### src/rtl/matmul_pkg.sv
// matmul_pkg: shared types and sizing helpers for the matrix-multiply controller.
// Holds the controller state enum, accumulator width and address width functions.
package matmul_pkg;

    typedef enum logic [2:0] {
        IDLE  = 3'd0,
        RUN   = 3'd1,
        DRAIN = 3'd2,
        WRITE = 3'd3,
        DONE  = 3'd4
    } state_e;

    // Full product width plus one growth bit per doubling of terms summed.
    function automatic int acc_width(input int dw, input int k);
        return 2 * dw + $clog2(k);
    endfunction

    // Address width for a depth of n; a depth of one still gets one bit.
    function automatic int addr_width(input int n);
        return (n > 1) ? $clog2(n) : 1;
    endfunction

endpackage

### src/rtl/matmul_ctrl_mac_unit.sv
// mac_unit: signed multiply, load/accumulate and output narrowing stage.
// Ports: clk_p/rst_p, issue/first (read issued this cycle, k==0), a_in/b_in
// (operands, valid one cycle after issue), res_data (narrowed accumulator).
// Macro MATMUL_CTRL_SAT_EN selects saturation instead of truncation.
module mac_unit
    import matmul_pkg::*;
#(
    parameter int DATA_WIDTH = 8,
    parameter int K          = 4
) (
    input  logic                         clk_p,
    input  logic                         rst_p,
    input  logic                         issue,
    input  logic                         first,
    input  logic signed [DATA_WIDTH-1:0] a_in,
    input  logic signed [DATA_WIDTH-1:0] b_in,
    output logic signed [DATA_WIDTH-1:0] res_data
);

    localparam int PW = 2 * DATA_WIDTH;
    localparam int AW = acc_width(DATA_WIDTH, K);

    logic                 vld_q, vld_d;
    logic                 load_q, load_d;
    logic signed [AW-1:0] acc_q, acc_d;
    logic signed [PW-1:0] prod;
    logic signed [AW-1:0] prod_ext;

    // Issue flags are delayed one cycle to line up with the read data.
    always_comb begin
        prod     = a_in * b_in;
        prod_ext = AW'(prod);
        vld_d    = issue;
        load_d   = first;
        acc_d    = acc_q;
        if (vld_q) begin
            acc_d = load_q ? prod_ext : acc_q + prod_ext;
        end
    end

    always_ff @(posedge clk_p or posedge rst_p) begin
        if (rst_p) begin
            vld_q  <= 1'b0;
            load_q <= 1'b0;
            acc_q  <= '0;
        end else begin
            vld_q  <= vld_d;
            load_q <= load_d;
            acc_q  <= acc_d;
        end
    end

`ifdef MATMUL_CTRL_SAT_EN
    localparam logic signed [AW-1:0] SAT_MAX =
        AW'((64'sd1 <<< (DATA_WIDTH - 1)) - 64'sd1);
    localparam logic signed [AW-1:0] SAT_MIN =
        AW'(-(64'sd1 <<< (DATA_WIDTH - 1)));

    always_comb begin
        res_data = acc_q[DATA_WIDTH-1:0];
        if (acc_q > SAT_MAX) begin
            res_data = SAT_MAX[DATA_WIDTH-1:0];
        end else if (acc_q < SAT_MIN) begin
            res_data = SAT_MIN[DATA_WIDTH-1:0];
        end
    end
`else
    logic unused_hi;

    assign unused_hi = ^acc_q[AW-1:DATA_WIDTH];

    always_comb begin
        res_data = acc_q[DATA_WIDTH-1:0];
    end
`endif

endmodule

### src/rtl/matmul_ctrl.sv
// matmul_ctrl: sequences an MxK by KxN signed matrix multiply over
// synchronous-read operand memories and a valid/ready result write port.
// Ports: clk_p/rst_p (async active-high), start/busy/done job control,
// m1_*/m2_* operand reads (1-cycle latency), res_* result handshake.
// Macro MATMUL_CTRL_SAT_EN saturates results instead of truncating them.
module matmul_ctrl
    import matmul_pkg::*;
#(
    parameter int DATA_WIDTH = 8,
    parameter int M          = 4,
    parameter int K          = 4,
    parameter int N          = 4
) (
    input  logic                              clk_p,
    input  logic                              rst_p,
    input  logic                              start,
    output logic                              busy,
    output logic                              done,
    output logic                              m1_rd_en,
    output logic [addr_width(M*K)-1:0]        m1_addr,
    input  logic signed [DATA_WIDTH-1:0]      m1_rdata,
    output logic                              m2_rd_en,
    output logic [addr_width(K*N)-1:0]        m2_addr,
    input  logic signed [DATA_WIDTH-1:0]      m2_rdata,
    output logic                              res_valid,
    input  logic                              res_ready,
    output logic [addr_width(M*N)-1:0]        res_addr,
    output logic signed [DATA_WIDTH-1:0]      res_data
);

    localparam int A1W = addr_width(M * K);
    localparam int A2W = addr_width(K * N);
    localparam int ARW = addr_width(M * N);
    localparam int IW  = addr_width(M);
    localparam int JW  = addr_width(N);
    localparam int KW  = addr_width(K);

    localparam logic [IW-1:0] I_LAST = IW'(M - 1);
    localparam logic [JW-1:0] J_LAST = JW'(N - 1);
    localparam logic [KW-1:0] K_LAST = KW'(K - 1);

    state_e         state_q, state_d;
    logic [IW-1:0]  i_q, i_d;
    logic [JW-1:0]  j_q, j_d;
    logic [KW-1:0]  k_q, k_d;
    logic           busy_q, busy_d;
    logic           done_q, done_d;
    logic           rd_en_q, rd_en_d;
    logic           res_valid_q, res_valid_d;
    logic [A1W-1:0] m1_addr_q, m1_addr_d;
    logic [A2W-1:0] m2_addr_q, m2_addr_d;
    logic [ARW-1:0] res_addr_q, res_addr_d;

    always_comb begin
        state_d = state_q;
        i_d     = i_q;
        j_d     = j_q;
        k_d     = k_q;
        unique case (state_q)
            IDLE: begin
                if (start) begin
                    state_d = RUN;
                    i_d     = '0;
                    j_d     = '0;
                    k_d     = '0;
                end
            end
            RUN: begin
                if (k_q == K_LAST) begin
                    state_d = DRAIN;
                    k_d     = '0;
                end else begin
                    k_d = k_q + KW'(1);
                end
            end
            DRAIN: begin
                state_d = WRITE;
            end
            WRITE: begin
                if (res_ready) begin
                    k_d = '0;
                    if (j_q == J_LAST) begin
                        j_d = '0;
                        if (i_q == I_LAST) begin
                            state_d = DONE;
                            i_d     = '0;
                        end else begin
                            state_d = RUN;
                            i_d     = i_q + IW'(1);
                        end
                    end else begin
                        state_d = RUN;
                        j_d     = j_q + JW'(1);
                    end
                end
            end
            DONE: begin
                state_d = IDLE;
            end
            default: begin
                state_d = IDLE;
            end
        endcase

        // Outputs are registered from the next state so they line up
        // with the state they describe.
        busy_d      = (state_d != IDLE);
        done_d      = (state_d == DONE);
        rd_en_d     = (state_d == RUN);
        res_valid_d = (state_d == WRITE);
        m1_addr_d   = A1W'(int'(i_d) * K + int'(k_d));
        m2_addr_d   = A2W'(int'(k_d) * N + int'(j_d));
        res_addr_d  = ARW'(int'(i_d) * N + int'(j_d));
    end

    always_ff @(posedge clk_p or posedge rst_p) begin
        if (rst_p) begin
            state_q     <= IDLE;
            i_q         <= '0;
            j_q         <= '0;
            k_q         <= '0;
            busy_q      <= 1'b0;
            done_q      <= 1'b0;
            rd_en_q     <= 1'b0;
            res_valid_q <= 1'b0;
            m1_addr_q   <= '0;
            m2_addr_q   <= '0;
            res_addr_q  <= '0;
        end else begin
            state_q     <= state_d;
            i_q         <= i_d;
            j_q         <= j_d;
            k_q         <= k_d;
            busy_q      <= busy_d;
            done_q      <= done_d;
            rd_en_q     <= rd_en_d;
            res_valid_q <= res_valid_d;
            m1_addr_q   <= m1_addr_d;
            m2_addr_q   <= m2_addr_d;
            res_addr_q  <= res_addr_d;
        end
    end

    assign busy      = busy_q;
    assign done      = done_q;
    assign m1_rd_en  = rd_en_q;
    assign m2_rd_en  = rd_en_q;
    assign m1_addr   = m1_addr_q;
    assign m2_addr   = m2_addr_q;
    assign res_valid = res_valid_q;
    assign res_addr  = res_addr_q;

    mac_unit #(
        .DATA_WIDTH (DATA_WIDTH),
        .K          (K)
    ) u_mac (
        .clk_p    (clk_p),
        .rst_p    (rst_p),
        .issue    (rd_en_q),
        .first    (rd_en_q && (k_q == '0)),
        .a_in     (m1_rdata),
        .b_in     (m2_rdata),
        .res_data (res_data)
    );

endmodule

### config.mk
export PLATFORM = ihp-sg13g2
export DESIGN_NAME = matmul_ctrl
export DESIGN_NICKNAME = d
export VERILOG_FILES = /design/src/rtl/matmul_pkg.sv /design/src/rtl/matmul_ctrl_mac_unit.sv /design/src/rtl/matmul_ctrl.sv
export SDC_FILE = /design/constraint.sdc
export NUM_CORES = 1
export LEC_CHECK = 0
export BUFFER_PORTS_ARGS = -buffer_cell sg13g2_buf_2
export CAP_MARGIN = 20
export CELL_PAD_IN_SITES_DETAIL_PLACEMENT = 1
export CELL_PAD_IN_SITES_GLOBAL_PLACEMENT = 2
export CORE_ASPECT_RATIO = 0.8
export CORE_MARGIN = 20
export CORE_UTILIZATION = 39
export CTS_BUF_LIST = sg13g2_buf_4
export DETAILED_ROUTE_END_ITERATION = 8
export PLACE_DENSITY_LB_ADDON = 0.1
export SYNTH_ARGS = -nofsm -noshare
export SYNTH_HDL_FRONTEND = slang
export SYNTH_HIERARCHICAL = 1
export SYNTH_SLANG_ARGS = --single-unit
### constraint.sdc
create_clock -name clk_p -period 4.3 [get_ports clk_p]
set_input_delay 0.645 -clock clk_p [delete_from_list [all_inputs] [get_ports clk_p]]
set_output_delay 0.645 -clock clk_p [all_outputs]
set_load 0.01 [all_outputs]
==> results.sh, run 1 <==
export IMPL_cts_sinks=22
export IMPL_cts_made_buffers=5
export IMPL_drv_fanout=0
export IMPL_coreArea_sq_um=11000
export IMPL_initial_utilization_pct=41.7
export IMPL_wl_per_cell_um=23.5
export IMPL_synth_distinct_cells=31
export IMPL_ys_ff_latch=22
export IMPL_overflow=0
export IMPL_synth_ff_type="dfrbpq_1"
export IMPL_syn_area_sq_um=4580
export IMPL_ant_nets=0
export IMPL_die_w_um=161
export IMPL_synth_xor_area_share_pct=13.3
export IMPL_die_y_um=137
export IMPL_syn_to_final_growth_pct=7.49
export IMPL_p_comb_share_pct=50.8
export IMPL_p_sw_mw=0.399
export IMPL_synthSimpleGateAreaFrac_pct=29.0
export IMPL_grt_total_usage_pct=6.10
export IMPL_synth_compound_area_share_pct=19.5
export IMPL_syn_num_nets=382
export IMPL_num_rows=24
export IMPL_cellLeakagePower_nw=354
export IMPL_timing_final_ws_setup_ns=1.46
export IMPL_ios=45
export IMPL_cts_buffer_depth=2
export IMPL_tns_ns=0
export IMPL_endpoint_kind="register"
export IMPL_worst_pin_slew_ns=0.379
export IMPL_grt_max_degree=9
export IMPL_postCtsSetupBuffers=0
export IMPL_nWellTaps=0
export IMPL_port_buffers=44
export IMPL_antenna_cells=0
export IMPL_critical_path_class="input port to register"
export IMPL_wl_mm=9.62
export IMPL_synth_comb_area_leader="simple AND/OR/NAND/NOR gates"
export IMPL_grt_pass1_vias=2741
export IMPL_htree_levels=2
export IMPL_post_place_ws_ns=1.23
export IMPL_synth_area_per_cell_sq_um=12.7
export IMPL_hold_violations=0
export IMPL_rsz0062_at_grt="no"
export IMPL_worst_ep_arrival_time_ns=2.93
export IMPL_fmax_ghz=0.352
export IMPL_dieArea_sq_um=22100
export IMPL_hold_buffers=0
export IMPL_min_path_type="register to register"
export IMPL_syn_inst=362
export IMPL_post_route_period_util_pct=66.1
export IMPL_swShare_pct=36.0
export IMPL_p_per_area_nw_per_um2=225
export IMPL_clk_latency_ns=0.19
export IMPL_layout_drive_gt1_share_pct=14.1
export IMPL_routed_via_density=6.06
export IMPL_gp_congestion=0.509
export IMPL_synth_seq_area_share_pct=23.5
export IMPL_slew_violations=0
export IMPL_layout_nets=430
export IMPL_antenna_found_initial=0
export IMPL_p_int_mw=0.709
export IMPL_fin_skew_ns=0.00463
export IMPL_hpwl_mm=7.97
export IMPL_drt_iter0_drc=120
export IMPL_cap_violations=0
export IMPL_setup_viol=0
export IMPL_p_seq_share_pct=40.8
export IMPL_synthMuxAreaShare_pct=5.59
export IMPL_worstPathRequired_ns=4.38
export IMPL_cts_tree="built"
export IMPL_grt_pass1_wl_mm=16.4
export IMPL_slew_headroom_pct=84.9
export IMPL_outcome="finished clean"
export IMPL_root_buffer="buf_4"
export IMPL_cts_resized=0
export IMPL_clk_pin_slew_ns=0.05
export IMPL_path_max_fanout=8
export IMPL_ir_drop_mv=4.00
export IMPL_clkPwrFrac_pct=8.4
export IMPL_start_kind="input port"
export IMPL_remaining_drc_errors=0
export IMPL_vias=2484
export IMPL_yosys_warnings=4
export IMPL_first_pass_iters=4
export IMPL_fin_crit_ns=2.84
-- worst max-delay path: stages --
cell and delay (ns):
buf_2 0.10, buf_1 0.19, nand4_1 0.26, xnor2_1 0.14, xnor2_1 0.12, xor2_1 0.18
xor2_1 0.15, xnor2_1 0.20, nand2_2 0.10, a221oi_1 0.24, nor3_1 0.09, o21ai_1 0.14
mux4_1 0.26, or2_1 0.10
-- per-stage QoR --
stage	cell area [sq um]	instances	total power, mW	utilization [%]	hold WS, ns
floorplan	4580	362	0.869	-	0.233
global placement	4840	403	1.02	44.1	0.238
detailed placement	4840	403	1.03	44.1	0.242
CTS	4920	410	1.12	44.9	0.256
global route	4920	410	1.20	44.9	0.262
finish	4920	410	1.11	44.9	0.246
-- layout by cell type, fill, tap and decap left out, types with 5 or more instances in the layout --
cell type  instances
a22oi_1           23
nand2_1           36
xor2_1            11
o21ai_1           28
dfrbpq_1          22
nor2b_1            8
nand3_1           13
buf_1             18
buf_2             44
a221oi_1           9
nor2_1            25
buf_4              5
nand3b_1           5
nand2_2            7
inv_1             28
nand2b_1          16
nand4_1            9
xnor2_1           31
a21o_1             7
or2_1              9
and2_1            13
nor3_1             6
mux2_1            12
a21oi_1           19
-- final cells by class --
type,instances,area (sq um)
inverters,26,142
flip-flops and latches,22,1080
multi-input cells,293,3090
clock inverters,2,10.9
clock buffers,5,72.6
repair buffers,62,530
fillers,849,6050
-- state kept, by name (all words and copies together), names as in the netlist --
name,count
m2_addr,1
busy,1
i_q,1
u_mac/vld_q,1
res_valid,1
u_mac/load_q,1
m1_addr,1
m1_rd_en,1
state_q,3
u_mac/acc_q,8
res_addr,3
-- logic make-up after synthesis --
logic type	after synthesis
AND/OR/NAND/NOR	152
AO/OA/AOI/OAI	86
flip-flops	22
multiplexers	13
XOR/XNOR	42
buffers and inverters	47
-- power groups by stage --
stage	sequential [mW]	combinational [mW]	clock (mW)
2_1_floorplan	0.451	0.418	0
3_3_place_gp	0.456	0.561	0
3_5_place_dp	0.457	0.569	0
4_1_cts	0.454	0.571	0.0976
5_1_grt	0.461	0.628	0.107
6_report	0.452	0.563	0.0931
-- path summary, 6_finish.rpt --
check,slack (ns),cells after the start,to,start
min,0.25,0,u_mac/vld_q$_DFF_PP0_,m1_rd_en$_DFF_PP0_
min reg2reg,0.25,0,u_mac/vld_q$_DFF_PP0_,m1_rd_en$_DFF_PP0_
max in group asynchronous,3.23,3,res_addr[2]$_DFFE_PP0P_,rst_p
max reg2reg,2.18,12,u_mac/acc_q[7]$_DFFE_PP0P_,u_mac/acc_q[1]$_DFFE_PP0P_
min in group asynchronous,0.76,2,u_mac/load_q$_DFF_PP0_,rst_p
max,1.46,14,u_mac/acc_q[7]$_DFFE_PP0P_,m1_rdata[1]
-- Yosys cell counts, drive strengths merged, types with 6 or more instances --
cell | number | area, sq um
inv | 26 | 142
xor2 | 11 | 160
nand3 | 13 | 118
nand2 | 43 | 337
nor2 | 25 | 181
nand4 | 9 | 98.0
a221oi | 9 | 131
dfrbpq | 22 | 1080
a21oi | 19 | 172
buf | 21 | 270
o21ai | 28 | 254
or2 | 9 | 81.6
and2 | 14 | 129
nor3 | 6 | 54.4
a22oi | 23 | 250
xnor2 | 31 | 450
nor2b | 9 | 85.3
mux2 | 12 | 218
nand2b | 16 | 145
a21o | 7 | 88.9
-- routing by layer --
metal   wire length [um]  global-route usage, %  part of all wire, %
Metal5                 0                      0                    0
Metal4                52                      0                 0.54
Metal3              4650                   10.7                   48
Metal2              4920                   14.0                   51
(Power assumes the default switching activity.)
==> inputs of run 2 (changes only) <==
--- a/config.mk
+++ b/config.mk
@@ -5,13 +5,14 @@
 export SDC_FILE = /design/constraint.sdc
 export NUM_CORES = 1
 export LEC_CHECK = 0
+export ABC_AREA = 1
 export BUFFER_PORTS_ARGS = -buffer_cell sg13g2_buf_2
 export CAP_MARGIN = 20
 export CELL_PAD_IN_SITES_DETAIL_PLACEMENT = 1
 export CELL_PAD_IN_SITES_GLOBAL_PLACEMENT = 2
 export CORE_ASPECT_RATIO = 0.8
 export CORE_MARGIN = 20
-export CORE_UTILIZATION = 39
+export CORE_UTILIZATION = 31
 export CTS_BUF_LIST = sg13g2_buf_4
 export DETAILED_ROUTE_END_ITERATION = 8
 export PLACE_DENSITY_LB_ADDON = 0.1
==> constraint.sdc (replaced) <==
create_clock -name clk_p -period 2.3 [get_ports clk_p]
set_input_delay 0.345 -clock clk_p [delete_from_list [all_inputs] [get_ports clk_p]]
set_output_delay 0.345 -clock clk_p [all_outputs]
set_load 0.01 [all_outputs]
==> run 2 against run 1 <==
Synthesized cell count fell by 0.28%. Global-route usage down 0.94 points. Sequential cell count did not move. Critical path depth rose by 6. Total power is 80% higher. Die area is 9.9% higher. Count of clock-buffer cells in the layout unchanged. Final cell count is 4.1% higher. Largest cell class unchanged. Highest routed layer unchanged.
==> results.sh, run 2 <==
export IMPL_instances_no_fill=427
export IMPL_grt_max_degree=9
export IMPL_wl_mm=8.96
export IMPL_wl_metal2_mm=4.60
export IMPL_syn_num_nets=381
export IMPL_synth_seq_area_share_pct=26.0
export IMPL_synth_comb_area_leader="simple AND/OR/NAND/NOR gates"
export IMPL_nWellTaps=0
export IMPL_ant_nets=0
export IMPL_layout_common_cells="nand2_1, inv_1, buf_2, nand3_1, xnor2_1"
export IMPL_dieArea_sq_um=24300
export IMPL_grt_pass1_vias=2490
export IMPL_dp_cells=405
export IMPL_grt_total_usage_pct=5.16
export IMPL_regMostFlops="u_mac/acc_q"
export IMPL_dr_wl_metal4_um=32
export IMPL_endpoint_kind="register"
export IMPL_first_pass_iters=4
export IMPL_fmax_ghz=0.470
export IMPL_ys_ff_latch=22
export IMPL_htree_levels=2
export IMPL_antenna_cells=0
export IMPL_placed_area_sq_um=4520
export IMPL_synth_most_common_cell="nand2_1"
export IMPL_worstPathRequired_ns=2.38
export IMPL_num_rows=26
export IMPL_layout_commonest_cell="nand2_1"
export IMPL_netlist_area_leader_share_pct=26.0
export IMPL_dr_wl_metal3_mm=4.33
export IMPL_slew_violations=0
export IMPL_coreArea_sq_um=12600
export IMPL_cts_sinks=22
export IMPL_start_kind="input port"
export IMPL_synth_compound_area_share_pct=10.2
export IMPL_outcome="finished clean"
export IMPL_critical_path_class="input port to register"
export IMPL_yosys_warnings=4
export IMPL_drv_fanout=0
export IMPL_post_place_ws_ns=-0.0213
export IMPL_post_route_period_util_pct=92.5
export IMPL_wl_per_cell_um=21.0
export IMPL_hold_buffers=0
export IMPL_synth_distinct_cells=24
export IMPL_cts_made_buffers=5
export IMPL_layout_drive_gt1_share_pct=21.3
export IMPL_min_path_type="register to register"
export IMPL_ir_drop_mv=5.61
export IMPL_fin_hold_ws_ns=0.243
export IMPL_vias=2305
export IMPL_path_max_fanout=8
export IMPL_cellLeakagePower_nw=468
export IMPL_root_buffer="buf_4"
export IMPL_initial_utilization_pct=32.7
export IMPL_clk_latency_ns=0.19
export IMPL_stdcell_area_sq_um=4740
export IMPL_synth_xor_area_share_pct=15.1
export IMPL_final_util_pct=37.5
export IMPL_synth_top_cell_by_area="dfrbpq_1"
export IMPL_synthSimpleGateAreaFrac_pct=40.0
export IMPL_remaining_drc_errors=0
export IMPL_finalPower_mw=1.99
export IMPL_fin_skew_ns=0.00325
export IMPL_worst_pin_slew_ns=0.213
export IMPL_drt_iter0_drc=41
export IMPL_setup_viol=0
export IMPL_nFillCells=1000
export IMPL_gp_congestion=0.507
export IMPL_syn_to_final_growth_pct=14.5
export IMPL_clk_pin_slew_ns=0.04
export IMPL_cap_violations=0
export IMPL_routed_via_density=5.40
export IMPL_worst_ep_arrival_time_ns=2.20
export IMPL_synth_area_leaders="dfrbpq_1, nand2_1, xnor2_1"
export IMPL_synth_area_per_cell_sq_um=11.5
export IMPL_syn_inst=361
export IMPL_port_buffers=44
export IMPL_layout_nets=447
export IMPL_cts_buffer_depth=2
export IMPL_die_y_um=143
export IMPL_hold_violations=0
export IMPL_synth_ff_type="dfrbpq_1"
export IMPL_ios=45
export IMPL_tns_ns=0
export IMPL_die_w_um=169
export IMPL_timing_final_ws_setup_ns=0.174
export IMPL_p_per_area_nw_per_um2=421
export IMPL_cts_tree="built"
export IMPL_hpwl_mm=7.63
export IMPL_syn_area_sq_um=4140
export IMPL_largest_reg_flops=8
export IMPL_grt_pass1_wl_mm=14.7
export IMPL_synth_commonest_cells="nand2_1, inv_1, nand3_1"
export IMPL_fin_crit_ns=2.13
export IMPL_overflow=0
export IMPL_synthMuxAreaShare_pct=0
export IMPL_slew_headroom_pct=91.5
export IMPL_antenna_found_initial=0
## run 2: cell count changes after synthesis, moves of 6 or more
cell / change
a22oi_1: -18
nand2_2: +12
nand2_1: +44
a21oi_2: +6
inv_1: +21
mux2_1: -12
and2_1: -9
nand2b_1: -11
nand4_1: -7
o21ai_1: -14
or2_1: -9
a21o_1: -7
nand3_1: +26
a221oi_1: -9
## run 2: kinds of logic after synthesis
group	count (synthesis)
XOR/XNOR	43
buffers and inverters	59
AND/OR/NAND/NOR	195
AO/OA/AOI/OAI	42
flip-flops	22
## run 2: final timing paths
check	start	to	slack, ns	cells after the start
max in group asynchronous	rst_p	m1_rd_en$_DFF_PP0_	1.56	3
worst min register to register	m1_rd_en$_DFF_PP0_	u_mac/vld_q$_DFF_PP0_	0.24	0
min in group asynchronous	rst_p	u_mac/acc_q[1]$_DFFE_PP0P_	0.42	2
worst min-delay path	m1_rd_en$_DFF_PP0_	u_mac/vld_q$_DFF_PP0_	0.24	0
worst max register to register	u_mac/acc_q[1]$_DFFE_PP0P_	u_mac/acc_q[7]$_DFFE_PP0P_	0.70	17
worst max-delay path	m2_rdata[1]	u_mac/acc_q[7]$_DFFE_PP0P_	0.17	20
## run 2: critical path, stage by stage
cell,delay (ns)
buf_2,0.11
nand2_2,0.08
xor2_1,0.16
xnor2_1,0.18
buf_1,0.11
xnor2_1,0.08
nand2_1,0.09
nand2_2,0.07
nand2b_2,0.06
nand3_1,0.06
nand3_1,0.16
buf_1,0.11
nand3_1,0.05
nand3_1,0.13
a21oi_2,0.10
nand2b_1,0.10
nand2_1,0.07
nand2_1,0.04
nand3_1,0.06
nand2_1,0.04
## run 2: layout make-up
| type | instances | area [sq um] | area share, % |
|---|---|---|---|
| flip-flops and latches | 22 | 1080 | 22.7 |
| inverters | 51 | 285 | 6.01 |
| clock inverters | 2 | 10.9 | 0.230 |
| repair buffers | 67 | 568 | 12.0 |
| clock buffers | 5 | 72.6 | 1.53 |
| multi-input cells | 280 | 2720 | 57.5 |
## run 2: repair_timing
action | in CTS | in global routing
hold endpoints to repair | 0 | 0
setup buffers | 0 | 15
setup endpoints to repair | 0 | 1
resized for setup | 0 | 5
## run 2: per-layer routing
layer / vias up / GRT usage, % / share of wire [%]
Metal1: 1278 / - / -
Metal4: 0 / 0 / 0.36
Metal2: 1023 / 11.9 / 51
Metal3: 4 / 9.11 / 48
Metal5: - / 0 / 0
## run 2: power breakdown
part | switching, mW | total (mW) | internal [mW]
registers | 0.106 | 0.855 | 0.749
clock network | 0.0861 | 0.169 | 0.0828
logic | 0.548 | 0.969 | 0.421
==> inputs of run 3 (changes only) <==
--- a/config.mk
+++ b/config.mk
@@ -13,7 +13,7 @@
 export CORE_ASPECT_RATIO = 0.8
 export CORE_MARGIN = 20
 export CORE_UTILIZATION = 31
-export CTS_BUF_LIST = sg13g2_buf_4
+export CTS_BUF_LIST = sg13g2_buf_8
 export DETAILED_ROUTE_END_ITERATION = 8
 export PLACE_DENSITY_LB_ADDON = 0.1
 export SYNTH_ARGS = -nofsm -noshare
==> run 3 against run 2 <==
Global-route usage barely moved. Sequential share of layout area fell by 1.1 points. Final cell count rose by 2.1%. Sequential power barely moved. Via count rose by 1.3%. Utilization rose by 1.8 points. Critical endpoint unchanged. Worst setup slack got worse by 0.011 ns. Hold slack got worse by 0.0035 ns. Largest cell class unchanged. First-iteration DRC count rose by 9.8%. Non-clock buffer count rose by 9. Highest routed layer unchanged. Fmax fell by 0.51%. Sequential cell count did not move.
==> results.sh, run 3 (synthesis gave the netlist of run 2 again) <==
export IMPL_worstPathRequired_ns=2.33
export IMPL_htree_levels=2
export IMPL_grt_total_usage_pct=5.12
export IMPL_cts_buffer_depth=2
export IMPL_worstPathCellList="buf_2, nand2_2, xor2_1, xnor2_1, buf_1, xor2_1, nand2b_2, nand2_2, nand2b_2, nand3_1, nand3_1, buf_1, nand3_1, nand3_1, a21oi_2, nand2b_1, nand2_1, nand2_1, nand3_1, nand2_1"
export IMPL_drt_iter0_drc=45
export IMPL_critPathMostFrequentCell="nand3_1"
export IMPL_slew_violations=0
export IMPL_overflow=0
export IMPL_cpLargestDelayFamily="simple AND/OR/NAND/NOR gates"
export IMPL_critical_path_buf_inv_count=3
export IMPL_antenna_cells=0
export IMPL_layout_nets=456
export IMPL_wl_per_cell_um=21.0
export IMPL_slowest_delay_ns=0.16
export IMPL_first_pass_iters=4
export IMPL_slew_headroom_pct=90.9
export IMPL_num_rows=26
export IMPL_post_route_period_util_pct=92.9
export IMPL_wl_mm=9.14
export IMPL_grt_max_degree=9
export IMPL_swShare_pct=36.1
export IMPL_layout_commonest_cell="nand2_1"
export IMPL_fin_hold_ws_ns=0.240
export IMPL_p_seq_share_pct=40.6
export IMPL_cap_violations=0
export IMPL_p_per_area_nw_per_um2=425
export IMPL_outcome="finished clean"
export IMPL_fmax_ghz=0.468
export IMPL_p_sw_mw=0.762
export IMPL_final_util_pct=39.3
export IMPL_path_max_fanout=4
export IMPL_start_kind="input port"
export IMPL_remaining_drc_errors=0
export IMPL_layout_common_cells="nand2_1, inv_1, nand3_1, buf_2, nand2_2"
export IMPL_cts_sinks=22
export IMPL_die_y_um=143
export IMPL_min_path_type="register to register"
export IMPL_fin_skew_ns=0.00177
export IMPL_hold_violations=0
export IMPL_regMostFlops="u_mac/acc_q"
export IMPL_clk_latency_ns=0.14
export IMPL_ir_drop_mv=10.7
export IMPL_vias=2335
export IMPL_cellLeakagePower_nw=458
export IMPL_slowest_stage="nand3_1"
export IMPL_die_w_um=169
export IMPL_ant_nets=0
export IMPL_worst_pin_slew_ns=0.229
export IMPL_p_int_mw=1.35
export IMPL_dieArea_sq_um=24300
export IMPL_layout_drive_gt1_share_pct=24.3
export IMPL_coreArea_sq_um=12600
export IMPL_grt_pass1_vias=2488
export IMPL_hpwl_mm=7.63
export IMPL_largest_reg_flops=8
export IMPL_cts_made_buffers=5
export IMPL_ios=45
export IMPL_post_place_ws_ns=-0.0213
export IMPL_port_buffers=44
export IMPL_clk_pin_slew_ns=0.03
export IMPL_critical_path_class="input port to register"
export IMPL_gp_congestion=0.507
export IMPL_clkPwrFrac_pct=12.4
export IMPL_fin_crit_ns=2.14
export IMPL_antenna_found_initial=0
export IMPL_nFillCells=988
export IMPL_syn_to_final_growth_pct=20.0
export IMPL_setup_viol=0
export IMPL_p_comb_share_pct=47.0
export IMPL_nWellTaps=0
export IMPL_drv_fanout=0
export IMPL_timing_final_ws_setup_ns=0.163
export IMPL_grt_pass1_wl_mm=14.6
export IMPL_tns_ns=0
export IMPL_cts_tree="built"
export IMPL_routed_via_density=5.36
export IMPL_root_buffer="buf_8"
export IMPL_worst_ep_arrival_time_ns=2.16
export IMPL_endpoint_kind="register"
export IMPL_initial_utilization_pct=32.7
## run 3: changes by cell type in the layout (fill, tap and decap cells not counted), sizes merged
cell	previous run	this run
buf	72	81
## run 3: power by group through the flow
stage | registers [mW] | clock network, mW | logic, mW
CTS | 0.866 | 0.268 | 0.965
detailed placement | 0.868 | 0 | 0.961
global placement | 0.865 | 0 | 0.954
global route | 0.881 | 0.279 | 1.13
finish | 0.857 | 0.262 | 0.994
floorplan | 0.856 | 0 | 0.665
## run 3: layout make-up
cell class	instances	area [sq um]	share of cell area (%)
sequential	22	1080	21.7
inverter	51	288	5.81
clock buffer	5	118	2.37
multi-input combinational	280	2770	55.8
clock inverter	2	10.9	0.219
timing repair buffer	76	702	14.1
## run 3: layer usage
| metal | vias to the layer above | wire length [um] | GRT usage (%) |
|---|---|---|---|
| Metal2 | 1039 | 4770 | 11.7 |
| Metal3 | 2 | 4360 | 9.09 |
| Metal4 | 0 | 17 | 0 |
| Metal1 | 1294 | - | - |
| Metal5 | - | 0 | 0 |
## run 3: timing repair
item                                    in CTS  in global routing
setup buffers                                0                 24
hold buffers                                 0                  0
endpoints found under the setup margin       0                  2
gates resized for setup                      0                 30
## run 3: final timing paths
check,startpoint,end,slack [ns],cells after the start
setup / recovery,m1_rdata[4],u_mac/acc_q[7]$_DFFE_PP0P_,0.16,20
hold / removal,m1_rd_en$_DFF_PP0_,u_mac/vld_q$_DFF_PP0_,0.24,0
setup reg to reg,u_mac/acc_q[1]$_DFFE_PP0P_,u_mac/acc_q[7]$_DFFE_PP0P_,0.71,17
hold reg to reg,m1_rd_en$_DFF_PP0_,u_mac/vld_q$_DFF_PP0_,0.24,0
max in group asynchronous,rst_p,m1_rd_en$_DFF_PP0_,1.51,3
min in group asynchronous,rst_p,u_mac/acc_q[1]$_DFFE_PP0P_,0.47,2
## run 3: per-stage QoR
step                      std cells  area (sq um)  power (mW)
after global routing            436          4970        2.29
after floorplan                 361          4140        1.52
final                           436          4970        2.11
after detailed placement        405          4520        1.83
after global placement          405          4520        1.82
after CTS                       412          4650        2.10
## run 3: worst reg2reg max path: stages, from the launching register on
cell	delay, ns
dfrbpq_1	0.19
xnor2_1	0.13
a21oi_1	0.12
nor2_1	0.08
nor2b_1	0.09
nor2_1	0.07
nor2_1	0.09
inv_1	0.07
a21oi_2	0.08
inv_2	0.05
a21oi_2	0.10
inv_2	0.04
a21oi_2	0.07
nand2b_1	0.10
nand2_1	0.07
nand2_1	0.04
nand3_1	0.06
nand2_1	0.04
